--- config.mk ---
export PLATFORM = ihp-sg13g2
export DESIGN_NAME = cond_logic_unit
export DESIGN_NICKNAME = d
export VERILOG_FILES = /design/src/rtl/cond_pkg.sv /design/src/rtl/cond_check.sv /design/src/rtl/cond_logic_unit.sv
export SDC_FILE = /design/constraint.sdc
export NUM_CORES = 1
export LEC_CHECK = 0
export BUFFER_PORTS_ARGS = -buffer_cell sg13g2_buf_2
export CORE_AREA = 20 20 83 86
export DETAILED_ROUTE_END_ITERATION = 8
export DIE_AREA = 0 0 103 106
export PLACE_DENSITY_LB_ADDON = 0.15
export SLEW_MARGIN = 5
export SYNTH_ARGS = -nofsm -noshare
export SYNTH_HDL_FRONTEND = slang
export SYNTH_SLANG_ARGS = --single-unit
--- constraint.sdc ---
create_clock -name clk -period 1.36 [get_ports clk]
set_clock_uncertainty 0.05 [all_clocks]
set_input_delay 0 -clock clk [delete_from_list [all_inputs] [get_ports clk]]
set_output_delay 0 -clock clk [all_outputs]
set_load 0.01 [all_outputs]
--- src/rtl/cond_pkg.sv ---
// Shared definitions for the condition-logic stage: ARM condition encodings,
// NZCV bit positions and flag-write control bit positions.
package cond_pkg;

  // ARMv4 condition field, instr[31:28]
  typedef enum logic [3:0] {
    COND_EQ = 4'b0000,
    COND_NE = 4'b0001,
    COND_CS = 4'b0010,
    COND_CC = 4'b0011,
    COND_MI = 4'b0100,
    COND_PL = 4'b0101,
    COND_VS = 4'b0110,
    COND_VC = 4'b0111,
    COND_HI = 4'b1000,
    COND_LS = 4'b1001,
    COND_GE = 4'b1010,
    COND_LT = 4'b1011,
    COND_GT = 4'b1100,
    COND_LE = 4'b1101,
    COND_AL = 4'b1110,
    COND_NV = 4'b1111
  } cond_e;

  // Bit positions inside the {N,Z,C,V} status word
  localparam int FLAG_N = 3;
  localparam int FLAG_Z = 2;
  localparam int FLAG_C = 1;
  localparam int FLAG_V = 0;

  // Bit positions inside flagW
  localparam int FW_NZ = 1;
  localparam int FW_CV = 0;

endpackage

--- src/rtl/cond_check.sv ---
// Purely combinational ARM condition evaluator: (cond, NZCV) -> pass.
// Kept standalone so a later branch-prediction stage can reuse it.
module cond_check
  import cond_pkg::*;
(
  input  logic [3:0] cond,
  input  logic [3:0] flags,
  output logic       condEx
);

  logic n, z, c, v;

  assign n = flags[FLAG_N];
  assign z = flags[FLAG_Z];
  assign c = flags[FLAG_C];
  assign v = flags[FLAG_V];

  // Decode the condition field against the current status flags
  always_comb begin
    // NOTE: assigning a default before the case keeps this block free of
    // inferred latches even if an arm is later removed.
    condEx = 1'b0;
    case (cond_e'(cond))
      COND_EQ: condEx = z;
      COND_NE: condEx = ~z;
      COND_CS: condEx = c;
      COND_CC: condEx = ~c;
      COND_MI: condEx = n;
      COND_PL: condEx = ~n;
      COND_VS: condEx = v;
      COND_VC: condEx = ~v;
      COND_HI: condEx = c & ~z;
      COND_LS: condEx = ~c | z;
      COND_GE: condEx = (n == v);
      COND_LT: condEx = (n != v);
      COND_GT: condEx = ~z & (n == v);
      COND_LE: condEx = z | (n != v);
      COND_AL: condEx = 1'b1;
      COND_NV: condEx = 1'b0;
    endcase
  end

endmodule

--- src/rtl/cond_logic_unit.sv ---
// Condition-logic stage after the ALU: holds the NZCV status register,
// gates the register/memory/PC write strobes by the condition field and
// registers the result through one writeback stage with valid.
// Optional: define COND_SKIP_CNT_EN to add a saturating skipCount output
// counting accepted instructions whose condition failed.
module cond_logic_unit
  import cond_pkg::*;
#(
  parameter int N = 4
`ifdef COND_SKIP_CNT_EN
  ,
  parameter int CNT_W = 8
`endif
) (
  input  logic             clk,
  input  logic             rst_n,
  input  logic             validIn,
  input  logic             stall,
  input  logic             flush,
  input  logic [3:0]       cond,
  input  logic [1:0]       flagW,
  input  logic             regWIn,
  input  logic             memWIn,
  input  logic             pcSIn,
  input  logic [N-1:0]     aluResult,
  input  logic [3:0]       aluFlags,
  output logic             condEx,
  output logic [3:0]       flags,
  output logic             regWrite,
  output logic             memWrite,
  output logic             pcSrc,
  output logic [N-1:0]     resultOut,
  output logic             validOut
`ifdef COND_SKIP_CNT_EN
  ,
  output logic [CNT_W-1:0] skipCount
`endif
);

  logic accepted;
  logic passing;

  // condEx looks only at the registered flags: no bypass of aluFlags
  cond_check u_cond_check (
    .cond   (cond),
    .flags  (flags),
    .condEx (condEx)
  );

  // stall beats flush: a stalled instruction is neither taken nor squashed
  assign accepted = validIn & ~stall & ~flush;
  assign passing  = accepted & condEx;

  // Architectural NZCV register, updated per half by a passing instruction
  always_ff @(posedge clk or negedge rst_n) begin
    // NOTE: sequential state uses non-blocking assignments so every register
    // samples pre-edge values regardless of block ordering.
    if (!rst_n) begin
      flags <= 4'b0000;
    end else begin
      if (passing && flagW[FW_NZ]) begin
        flags[FLAG_N] <= aluFlags[FLAG_N];
        flags[FLAG_Z] <= aluFlags[FLAG_Z];
      end
      if (passing && flagW[FW_CV]) begin
        flags[FLAG_C] <= aluFlags[FLAG_C];
        flags[FLAG_V] <= aluFlags[FLAG_V];
      end
    end
  end

  // Writeback stage: valid, gated strobes and result; holds under stall
  always_ff @(posedge clk or negedge rst_n) begin
    if (!rst_n) begin
      validOut  <= 1'b0;
      regWrite  <= 1'b0;
      memWrite  <= 1'b0;
      pcSrc     <= 1'b0;
      resultOut <= '0;
    end else if (!stall) begin
      validOut <= accepted;
      regWrite <= passing & regWIn;
      memWrite <= passing & memWIn;
      pcSrc    <= passing & pcSIn;
      if (accepted) begin
        resultOut <= aluResult;
      end
    end
  end

`ifdef COND_SKIP_CNT_EN
  // Saturating count of accepted instructions whose condition failed
  always_ff @(posedge clk or negedge rst_n) begin
    if (!rst_n) begin
      skipCount <= '0;
    end else if (accepted && !condEx && (skipCount != '1)) begin
      skipCount <= skipCount + CNT_W'(1);
    end
  end
`endif

endmodule
### Word level (Yosys, flattened, before mapping)

Cells that the tools add are included.

| cells by class | value |
|---|---|
| bitwise operators | 16 |
| reductions and logical operators | 4 |
| equal/unequal tests | 17 |
| mux-type cells | 1 |

Operator list:

| kind | number |
|---|---|
| == test 4 bit (second input constant) | 8 |
| == test 4 x 3 -> 1 bit (second input constant) | 4 |
| case mux 1 bit (16 select lines) | 1 |
| bitwise AND 1 bit | 8 |
| == test 4 x 2 -> 1 bit (second input constant) | 2 |
| NOT 1 bit | 6 |
| == test 4 x 1 -> 1 bit (second input constant) | 1 |
| zero test 4 bit | 1 |
| logical AND 1 bit | 2 |
| bitwise OR 1 bit | 2 |
| AND reduction 2 bit | 1 |
| == test 1 bit | 1 |
| != test 1 bit | 1 |

| word-level totals | value |
|---|---|
| output and inout bits | 13 |
| input port bits | 22 |
| logic and storage cells | 45 |
| register bits after elaboration | 12 |

### Longest topological paths before layout

Gate-level depths: netlist of run 1.

| logic depth | value |
|---|---|
| word-level depth | 5 |
| depth in mapped cells | 6 |
| mapped depth without buffers | 6 |

### Hierarchy

A second synthesis of run 1 with hierarchy kept.

| second synthesis, totals | value |
|---|---|
| cells, all modules | 61 |
| area total of the unflattened synthesis | 1175.7 µm² |

By module, submodules not included:

| module | area each (µm²) | cells each | seq. area each (µm²) | instances |
|---|---|---|---|---|
| cond_logic_unit | 874.5 | 36 | 587.9 | 1 |
| cond_check | 301.2 | 25 | 0.0 | 1 |

### Worst setup path after synthesis of run 1

No wires, ideal clock.

| path | value |
|---|---|
| path type | reg-to-reg |
| from | reg flags[0] |
| to | reg flags[0] |
| buffers on the path | 0 |
| setup time | 0.122 ns |
| path slack | 0.166 ns |
| period minus slack after synthesis | 1.194 ns |
| stages on the path, launching flop included | 7 |
| data required time | 1.188 ns |
| arrival | 1.021 ns |
| cells stage by stage | dfrbpq_1 > xnor2_1 > nand2b_2 > a21oi_2 > mux2_2 > o21ai_1 > mux2_1 |

| on the way | value |
|---|---|
| longest elaborated chain between the ends | 5 |
| elaborated cells on any way between the ends | 8 |
| classes of those cells | eq/ne: 2; mux: 1; bitwise: 4; reduce/logical: 1 |

RTL lines:

| what | RTL line | text |
|---|---|---|
| start, declared | cond_logic_unit.sv:28 | `output logic [3:0] flags,` |
| start signal, assigned by index | cond_logic_unit.sv:62 | `flags[FLAG_N] <= aluFlags[FLAG_N];` |
| start signal, assigned by index | cond_logic_unit.sv:63 | `flags[FLAG_Z] <= aluFlags[FLAG_Z];` |
| start signal, assigned by index | cond_logic_unit.sv:66 | `flags[FLAG_C] <= aluFlags[FLAG_C];` |
| != test 1 bit or == test 1 bit (tied branches) | - |  |
| bitwise OR 1 bit or bitwise AND 1 bit (tied branches) | cond_check.sv:37, cond_check.sv:36 |  |
| case mux 1 bit (16 select lines) (*) | cond_check.sv:23 | `case (cond_e'(cond))` |
| bitwise AND 1 bit (*) | cond_logic_unit.sv:52 | `assign passing = accepted & condEx;` |
| logical AND 1 bit (*) | cond_logic_unit.sv:65 | `if (passing && flagW[FW_CV]) begin` |

Mark *: on every way between the ends. The rest lies on a longest branch, timed or not.
A chain may end at the register's enable or synchronous reset.

### Worst setup path after layout of run 1

Ends and elaborated chain as after synthesis.

==> results of run 1 <==
==> power breakdown <==
part           internal (W)  switching [W]  total [W]
combinational      0.000156       0.000109   0.000265
clock             0.0000441      0.0000668   0.000111
sequential         0.000566      0.0000388   0.000605
total              0.000765       0.000215   0.000980
==> cell type report <==
cell class,count,area (µm²)
clock buffer,3,27.2
inverter,6,32.7
multi-input combinational,44,524
timing repair buffer,48,519
fill,244,2080
sequential,12,588
==> worst max-delay path: cells and delay by family, from the launching register on <==
family | cells | cell delay, ns
and+or+nand+nor | 1 | 0.08
xor gates and xnor gates | 1 | 0.15
AOI/OAI and AO/OA | 2 | 0.24
muxes | 2 | 0.39
DFF | 1 | 0.24
==> layer usage <==
| layer | wire [µm] | track usage (%) | vias to the layer above |
|---|---|---|---|
| Metal5 | 0 | 0 | - |
| Metal1 | - | - | 323 |
| Metal3 | 1210 | 5.69 | 2 |
| Metal4 | 6 | 0 | 0 |
| Metal2 | 1400 | 9.01 | 232 |
==> cell families (layout without fill, tap and decap cells) <==
kind of cell,Yosys count,after routing,synth area share [%]
flip-flops,12,12,51.3
XOR/XNOR,3,3,3.80
AO/OA/AOI/OAI,13,13,11.7
buffers and inverters,6,57,2.85
multiplexers,10,10,16.0
AND/OR/NAND/NOR,18,18,14.3
==> state kept, by name, summed over array words and instances (netlist names) <==
signal	cells
resultOut	4
memWrite	1
regWrite	1
flags	4
pcSrc	1
validOut	1
==> per-stage QoR <==
| step | util (%) | cell area (µm²) | hold WS [ns] |
|---|---|---|---|
| after global routing | 44.8 | 1690 | 0.0138 |
| after floorplan | - | 1140 | 0.0456 |
| after global placement | 38.9 | 1470 | 0.123 |
| after detailed placement | 38.9 | 1470 | 0.128 |
| final | 44.8 | 1690 | 0.0160 |
| after CTS | 44.8 | 1690 | 0.0133 |
==> how the worst min path moves through the flow <==
stage                 from           end  slack (ns)  depth (start not counted)
finish               rst_n  resultOut[1]        0.02                          1
global route         rst_n  resultOut[1]        0.01                          1
CTS                  rst_n  resultOut[1]        0.01                          1
detailed placement  regWIn      regWrite        0.13                          3
global placement    regWIn      regWrite        0.12                          3
floorplan            rst_n      flags[0]        0.05                          0
==> what timing repair did <==
action,in CTS,in global routing
hold endpoints to repair,12,0
gates resized for setup,0,0
hold buffers,12,0
endpoints found under the setup margin,0,2
==> placed cells by master, fill, tap and decap left out, types with 2 or more instances in the layout <==
master and count:
buf_2 37, dfrbpq_1 12, a21oi_2 2, buf_1 2, nand2_1 6, inv_1 6
and2_1 3, mux2_1 9, o21ai_1 8, xnor2_1 3, dlygate4sd3_1 12, nor2_1 3
==> flow_metrics.env, run 1 <==
export IMPL_report_final_slew_viol_count=0
export IMPL_drive_gt1_share_pct=37.2
export IMPL_synthesis_nets=84
export IMPL_worstPathArrival_ns=1.27
export IMPL_synth_distinct_cells=19
export IMPL_placement_setup_worst_slack_ns=0.119
export IMPL_finalPower_w=0.000980
export IMPL_fp_dieH_um=106
export IMPL_timing_final_crit_share_pct=92.4
export IMPL_cts_buffers=3
export IMPL_yosysWarningCount=1
export IMPL_crit_chain="xnor2_1 -> nand2b_2 -> a21oi_2 -> mux2_2 -> o21ai_1 -> mux2_1"
export IMPL_yosysTopAreaCell="dfrbpq_1"
export IMPL_drtPass1Iterations=3
export IMPL_grt_ovfl_total=0
export IMPL_hp_class="in -> async"
export IMPL_htreeDepth=1
export IMPL_worstSetupStartpointType="flip-flop"
export IMPL_wl_per_cell_um=23.2
export IMPL_max_cap_viol_count=0
export IMPL_synth_area_um2=1140
export IMPL_rows=16
export IMPL_gp_congestion=0.521
export IMPL_nets=137
export IMPL_synth_most_common_cell="dfrbpq_1"
export IMPL_cts_tree="built"
export IMPL_ios=35
export IMPL_cts_sinks=12
export IMPL_clk_latency_ns=0.17
export IMPL_syn_to_final_growth_pct=47.7
export IMPL_grt_max_degree=9
export IMPL_p_leak_nw=140
export IMPL_antenna_found_initial=0
export IMPL_reg2reg_from="flags[0]"
export IMPL_cts_root_buf="buf_2"
export IMPL_endpoint="flags[0]"
export IMPL_maxSlewHeadroom_pct=88.0
export IMPL_setup_viol=0
export IMPL_initial_core_util_pct=30.3
export IMPL_fin_crit_ns=1.26
export IMPL_place_hpwl_mm=2.14
export IMPL_r2r_cells=6
export IMPL_drcViolationCount=0
export IMPL_powerDensity_nw_per_um2=580
export IMPL_vias=557
export IMPL_fin_setup_tns_ns=0
export IMPL_critPathLaunch="flags[0]"
export IMPL_die_w_um=103
export IMPL_worst_r2r_setup_slack_ns=0.10
export IMPL_io_buffers=34
export IMPL_end_kind="flip-flop"
export IMPL_clkTransAtPathRegs_ns=0.07
export IMPL_first_global_vias=663
export IMPL_syn_area_per_cell_um2=18.5
export IMPL_grt_pass1_wl_mm=4.13
export IMPL_ys_ff_latch=12
export IMPL_max_clock_path_buffers=2
export IMPL_netlist_area_leader_share_pct=51.3
export IMPL_drv_fanout=0
export IMPL_peakVddDrop_mv=2.43
export IMPL_dp_cells=98
export IMPL_antenna_left=0
export IMPL_finalNonFillerCells=113
export IMPL_routed_via_density=4.93
export IMPL_post_cts_setup_buffers=0
export IMPL_path_max_fanout=5
export IMPL_synth_common_cells="dfrbpq_1 (12), mux2_1 (9), o21ai_1 (8), inv_1 (6), nand2_1 (6)"
export IMPL_hold_viol=0
export IMPL_synth_area_leaders="dfrbpq_1 (51%), mux2_1 (14%), o21ai_1 (6.3%)"
export IMPL_max_freq_ghz=0.796
export IMPL_taps=0
export IMPL_cp_slowest_cell="dfrbpq_1"
export IMPL_ys_flop_type="dfrbpq_1"
export IMPL_outcome="finished, final reports clean"
export IMPL_core_um2=3770
export IMPL_dieArea_um2=10900
export IMPL_syn_inst=62
export IMPL_drt_wl_total_mm=2.62
export IMPL_postLayoutSetupSlackWorst_ns=0.104
export IMPL_crit_type="reg -> reg"
export IMPL_track_usage_pct=3.55
export IMPL_cp_slowest_stage_delay_ns=0.24
export IMPL_rsz0062_at_grt="false"
export IMPL_drtIter0Drc=19
export IMPL_crit_required_ns=1.37
export IMPL_rr_endpoint="flags[0]"
export IMPL_ys_seq_area_share_pct=51.3
export IMPL_worstMarginPinSlew_ns=0.302
export IMPL_n_antenna_cell=0
No activity file was read; power rests on OpenSTA's default activity.
==> inputs of run 2 (changes only) <==
--- a/config.mk
+++ b/config.mk
@@ -9,8 +9,10 @@
 export CORE_AREA = 20 20 83 86
 export DETAILED_ROUTE_END_ITERATION = 8
 export DIE_AREA = 0 0 103 106
-export PLACE_DENSITY_LB_ADDON = 0.15
+export HOLD_SLACK_MARGIN = 0.15
+export PLACE_DENSITY = 0.59
 export SLEW_MARGIN = 5
 export SYNTH_ARGS = -nofsm -noshare
 export SYNTH_HDL_FRONTEND = slang
+export SYNTH_HIERARCHICAL = 1
 export SYNTH_SLANG_ARGS = --single-unit
==> run 2 against run 1 <==
  * The flow now finishes with violations (negative setup slack)
  * Critical path type unchanged
  * Worst hold slack better by 0.28 ns
  * Final cell count is 17% higher
  * Routed wire length is 24% higher
  * Clock-buffer cell count is 1 higher
  * Combinational power up 40%
  * Die area is the same
==> flow_metrics.env, run 2 <==
export IMPL_outcome="finished with violations"
export IMPL_violations="negative setup slack"
export IMPL_grt_pass1_wl_mm=4.69
export IMPL_drv_fanout=0
export IMPL_gp_congestion=0.533
export IMPL_hp_class="in -> reg"
export IMPL_fin_crit_ns=1.41
export IMPL_wl_metal4_um=24
export IMPL_p_leak_nw=130
export IMPL_syn_to_final_growth_pct=65.4
export IMPL_holdWs_ns=0.297
export IMPL_final_area_um2=1950
export IMPL_max_cap_viol_count=0
export IMPL_synth_area_leaders="dfrbpq_1 (50%), mux2_1 (14%), o21ai_1 (5.4%)"
export IMPL_clk_latency_ns=0.17
export IMPL_cp_slowest_stage_delay_ns=0.21
export IMPL_drive_gt1_share_pct=33.3
export IMPL_peakVddDrop_mv=3.90
export IMPL_placement_setup_worst_slack_ns=-0.0460
export IMPL_n_fill_cell=219
export IMPL_io_buffers=34
export IMPL_drcViolationCount=0
export IMPL_end_kind="flip-flop"
export IMPL_dieArea_um2=10900
export IMPL_netlist_area_leader_share_pct=50.0
export IMPL_synth_distinct_cells=16
export IMPL_fp_dieH_um=106
export IMPL_nets=155
export IMPL_grt_max_degree=9
export IMPL_die_w_um=103
export IMPL_htreeDepth=1
export IMPL_final_cell_mix="buf_2 (37), dlygate4sd3_1 (24), buf_1 (11), dfrbpq_1 (10), mux2_1 (9)"
export IMPL_final_common_cell="buf_2"
export IMPL_ys_seq_area_share_pct=50.0
export IMPL_wl_metal2_mm=1.93
export IMPL_max_clock_path_buffers=2
export IMPL_vias=661
export IMPL_rows=16
export IMPL_finalNonFillerCells=132
export IMPL_first_global_vias=687
export IMPL_postLayoutSetupSlackWorst_ns=-0.0521
export IMPL_wl_per_cell_um=24.5
export IMPL_powerDensity_nw_per_um2=568
export IMPL_crit_chain="xor2_1 -> mux2_2 -> o21ai_1 -> o21ai_1 -> o21ai_1 -> nor2b_2 -> buf_1 -> nand2_2 -> o21ai_1"
export IMPL_path_max_fanout=3
export IMPL_timing_final_crit_share_pct=104
export IMPL_cp_slowest_cell="dfrbpq_2"
export IMPL_grt_ovfl_total=0
export IMPL_synth_common_cells="dfrbpq_1 (12), mux2_1 (9), o21ai_1 (7), inv_1 (6), nand2_1 (6)"
export IMPL_cts_root_buf="buf_2"
export IMPL_routed_via_density=5.01
export IMPL_drt_wl_total_mm=3.24
export IMPL_track_usage_pct=4.07
export IMPL_reg_top3="flags x4, resultOut x4"
export IMPL_antenna_found_initial=0
export IMPL_maxSlewHeadroom_pct=90.6
export IMPL_syn_inst=61
export IMPL_ys_ff_latch=12
export IMPL_report_final_slew_viol_count=0
export IMPL_initial_core_util_pct=31.2
export IMPL_setup_viol=5
export IMPL_taps=0
export IMPL_path_common_cell="o21ai_1"
export IMPL_ys_flop_type="dfrbpq_1"
export IMPL_clkTransAtPathRegs_ns=0.07
export IMPL_yosysTopAreaCell="dfrbpq_1"
export IMPL_ios=35
export IMPL_dpl_cell_area_um2=1480
export IMPL_drtIter0Drc=26
export IMPL_n_antenna_cell=0
export IMPL_max_freq_ghz=0.708
export IMPL_synth_area_um2=1180
export IMPL_hold_viol=0
export IMPL_crit_type="reg -> reg"
export IMPL_drtPass1Iterations=4
export IMPL_worstPathArrival_ns=1.40
export IMPL_cts_sinks=12
export IMPL_route_metal3_wl_mm=1.28
export IMPL_rsz0062_at_grt="true"
export IMPL_cts_tree="built"
export IMPL_worstMarginPinSlew_ns=0.235
export IMPL_synthesis_nets=83
export IMPL_worstSetupStartpointType="flip-flop"
export IMPL_crit_required_ns=1.35
export IMPL_antenna_left=0
export IMPL_yosysWarningCount=4
export IMPL_synth_most_common_cell="dfrbpq_1"
export IMPL_dp_cells=99
export IMPL_core_um2=3770
export IMPL_syn_area_per_cell_um2=19.3
export IMPL_cts_buffers=3
export IMPL_fin_setup_tns_ns=-0.140
[run 2: worst max-delay path: cells and delay by family (launching register included)]
kind                      cells  cell delay [ns]
DFF                           1             0.21
xor gates and xnor gates      1             0.13
AOI/OAI and AO/OA             4             0.36
and+or+nand+nor               2             0.24
muxes                         1             0.20
buffers and inverters         1             0.09
[run 2: area by class of cell]
class / count / area [µm²] / share of cell area, %
clock buffer: 4 / 34.5 / 1.77
inverter: 6 / 32.7 / 1.68
sequential: 12 / 591 / 30.4
multi-input combinational: 42 / 513 / 26.4
timing repair buffer: 68 / 773 / 39.7
[run 2: worst paths after layout]
kind / from / endpoint / slack (ns) / cells past startpoint
setup / recovery: flags[3] / memWrite / -0.05 / 9
hold / removal: cond[3] / pcSrc / 0.30 / 7
setup reg to reg: flags[3] / memWrite / -0.05 / 9
hold reg to reg: flags[1] / flags[1] / 0.32 / 1
max in group asynchronous: rst_n / flags[1] / 0.61 / 3
min in group asynchronous: rst_n / validOut / 0.35 / 2
[run 2: logic make-up after synthesis]
group | synth area share [%]
xor gates and xnor gates | 6.17
buffers and inverters | 6.64
muxes | 15.6
and+or+nand+nor | 12.7
DFF | 50.0
AOI/OAI and AO/OA | 8.95
[run 2: repair_timing]
action,CTS,global route
setup buffers,4,1
endpoints found under the setup margin,5,7
pin swaps,2,3
gates resized for setup,0,1
hold endpoints to repair,16,0
hold buffers,24,0
[run 2: through the flow]
step	util, %	total power, W
finish	51.5	0.00110
global route	51.5	0.00115
floorplan	-	0.000780
detailed placement	39.2	0.000908
global placement	39.2	0.000903
CTS	51.2	0.00110
[run 2: where the power goes]
group	internal, W	switching, W
logic	0.000232	0.000141
registers	0.000573	0.0000311
clock network	0.0000524	0.0000756
[run 2: layer usage]
metal	vias to the layer above	share of wire (%)	track usage, %
Metal1	359	-	-
Metal2	296	60	12.0
Metal3	6	40	5.33
Metal4	0	0.74	0
Metal5	-	0	0
==> inputs of run 3 (changes only) <==
--- a/config.mk
+++ b/config.mk
@@ -6,13 +6,17 @@
 export NUM_CORES = 1
 export LEC_CHECK = 0
 export BUFFER_PORTS_ARGS = -buffer_cell sg13g2_buf_2
-export CORE_AREA = 20 20 83 86
+export CELL_PAD_IN_SITES_DETAIL_PLACEMENT = 2
+export CELL_PAD_IN_SITES_GLOBAL_PLACEMENT = 2
+export CORE_MARGIN = 20
+export CORE_UTILIZATION = 29
 export DETAILED_ROUTE_END_ITERATION = 8
-export DIE_AREA = 0 0 103 106
 export HOLD_SLACK_MARGIN = 0.15
-export PLACE_DENSITY = 0.59
+export PLACE_DENSITY = 0.83
+export REMOVE_ABC_BUFFERS = 1
 export SLEW_MARGIN = 5
 export SYNTH_ARGS = -nofsm -noshare
 export SYNTH_HDL_FRONTEND = slang
 export SYNTH_HIERARCHICAL = 1
 export SYNTH_SLANG_ARGS = --single-unit
+export TNS_END_PERCENT = 10
==> run 3 against run 2 <==
  * The flow still finishes with violations (negative setup slack)
  * Flip-flop and latch count unchanged
  * Clock power about the same
  * Via count up 5.3%
  * Fmax decreased by 9.1%
  * Register-to-register slack worse by 0.14 ns
  * Global-route usage grew 1.2 points
  * Clock-buffer cell count shrank 1
  * Sequential share of layout area grew 0.34 points
  * Highest routed layer unchanged
==> flow_metrics.env, run 3 (synthesis gave the netlist of run 2 again) <==
export IMPL_first_global_vias=741
export IMPL_hold_viol=0
export IMPL_clk_latency_ns=0.18
export IMPL_grt_max_degree=9
export IMPL_drive_gt1_share_pct=33.6
export IMPL_rr_endpoint="flags[3]"
export IMPL_placement_setup_worst_slack_ns=-0.108
export IMPL_final_area_um2=1920
export IMPL_crit_type="reg -> reg"
export IMPL_path_max_fanout=3
export IMPL_max_clock_path_buffers=2
export IMPL_peakVddDrop_mv=3.47
export IMPL_gp_congestion=0.531
export IMPL_switchingPower_w=0.000282
export IMPL_grt_ovfl_total=0
export IMPL_combPwrFrac_pct=35.0
export IMPL_r2r_cells=8
export IMPL_setup_viol=8
export IMPL_maxSlewHeadroom_pct=90.3
export IMPL_drtPass1Iterations=3
export IMPL_timing_final_crit_share_pct=114
export IMPL_cts_sinks=12
export IMPL_place_hpwl_mm=2.66
export IMPL_wl_per_cell_um=31.0
export IMPL_dpl_cell_area_um2=1490
export IMPL_worstMarginPinSlew_ns=0.244
export IMPL_crit_required_ns=1.37
export IMPL_seq_power_share_pct=53.9
export IMPL_clkPwrFrac_pct=11.1
export IMPL_endpoint="flags[3]"
export IMPL_io_buffers=34
export IMPL_antenna_left=0
export IMPL_hp_class="in -> reg"
export IMPL_drt_wl_total_mm=4.07
export IMPL_fin_setup_tns_ns=-1.09
export IMPL_p_int_w=0.000850
export IMPL_routed_via_density=5.31
export IMPL_taps=0
export IMPL_rows=16
export IMPL_track_usage_pct=5.31
export IMPL_worstSetupStartpointType="flip-flop"
export IMPL_nets=155
export IMPL_report_final_slew_viol_count=0
export IMPL_worstPathArrival_ns=1.57
export IMPL_violations="negative setup slack"
export IMPL_drcViolationCount=0
export IMPL_fin_crit_ns=1.55
export IMPL_final_cell_mix="buf_2 (37), dlygate4sd3_1 (17), buf_1 (11), dfrbpq_1 (10), mux2_1 (9)"
export IMPL_end_kind="flip-flop"
export IMPL_cts_buffers=3
export IMPL_worst_r2r_setup_slack_ns=-0.19
export IMPL_max_cap_viol_count=0
export IMPL_vias=696
export IMPL_dieArea_um2=10700
export IMPL_clkTransAtPathRegs_ns=0.07
export IMPL_die_w_um=104
export IMPL_powerDensity_nw_per_um2=589
export IMPL_outcome="finished with violations"
export IMPL_cts_root_buf="buf_2"
export IMPL_reg_top3="flags x4, resultOut x4"
export IMPL_rsz0062_at_grt="true"
export IMPL_htreeDepth=1
export IMPL_core_um2=3830
export IMPL_max_freq_ghz=0.644
export IMPL_ios=35
export IMPL_p_leak_nw=130
export IMPL_critPathLaunch="flags[3]"
export IMPL_grt_pass1_wl_mm=5.93
export IMPL_syn_to_final_growth_pct=63.6
export IMPL_n_antenna_cell=0
export IMPL_finalPower_w=0.00113
export IMPL_final_common_cell="buf_2"
export IMPL_antenna_found_initial=0
export IMPL_fp_dieH_um=104
export IMPL_initial_core_util_pct=30.7
export IMPL_swShare_pct=24.9
export IMPL_reg2reg_from="flags[3]"
export IMPL_drv_fanout=0
export IMPL_drtIter0Drc=44
export IMPL_cts_tree="built"
export IMPL_postLayoutSetupSlackWorst_ns=-0.193
## run 3: cell types whose count changed in the layout (fill, tap and decap cells not counted), sizes merged
cell	delta
buf	+1
dlygate4sd2	+5
dlygate4sd3	-7
## run 3: worst min-delay path by stage
stage,from,endpoint,cells after the start
floorplan,rst_n,flags[0],0
global placement,regWIn,regWrite,3
detailed placement,aluResult[2],resultOut[2],2
CTS,memWrite,memWrite,2
global route,stall,memWrite,4
finish,stall,memWrite,4
## run 3: routing by layer
metal	routed length, µm	track usage [%]
Metal5	0	0
Metal3	1410	5.78
Metal4	26	0
Metal2	2630	17.1
## run 3: area by class of cell
| class | instances | area [µm²] |
|---|---|---|
| fillers | 256 | 1910 |
| repair buffers | 68 | 762 |
| flip-flops and latches | 12 | 591 |
| multi-input cells | 42 | 510 |
| inverters | 6 | 32.7 |
| clock buffers | 3 | 27.2 |
## run 3: metrics by stage
step | std cells | utilization (%) | hold WS [ns]
2_1_floorplan | 60 | - | 0.0456
3_3_place_gp | 101 | 38.9 | 0.125
3_5_place_dp | 101 | 38.9 | 0.141
4_1_cts | 128 | 49.4 | 0.257
5_1_grt | 131 | 50.2 | 0.149
6_report | 131 | 50.2 | 0.155
## run 3: power groups by stage
| stage | Sequential [W] | Combinational, W | Clock, W |
|---|---|---|---|
| after CTS | 0.000605 | 0.000381 | 0.000118 |
| after global placement | 0.000608 | 0.000301 | 0 |
| after detailed placement | 0.000612 | 0.000314 | 0 |
| final | 0.000610 | 0.000396 | 0.000126 |
| after global routing | 0.000617 | 0.000435 | 0.000134 |
| after floorplan | 0.000629 | 0.000139 | 0 |
## run 3: critical path, cell delays in order, from the launching register on
cell	delay, ns
dfrbpq_2	0.21
xor2_1	0.16
mux2_1	0.15
nor2_1	0.05
xnor2_1	0.10
o21ai_1	0.16
nor2b_2	0.18
nand3_1	0.18
mux2_1	0.19
## run 3: what timing repair did
item	4_1_cts	5_1_grt
hold buffers	22	0
pin swaps	3	2
gates cloned	0	0
endpoints found under the hold margin	16	0
resized for setup	1	7
setup endpoints to repair	7	12
setup buffers	2	3
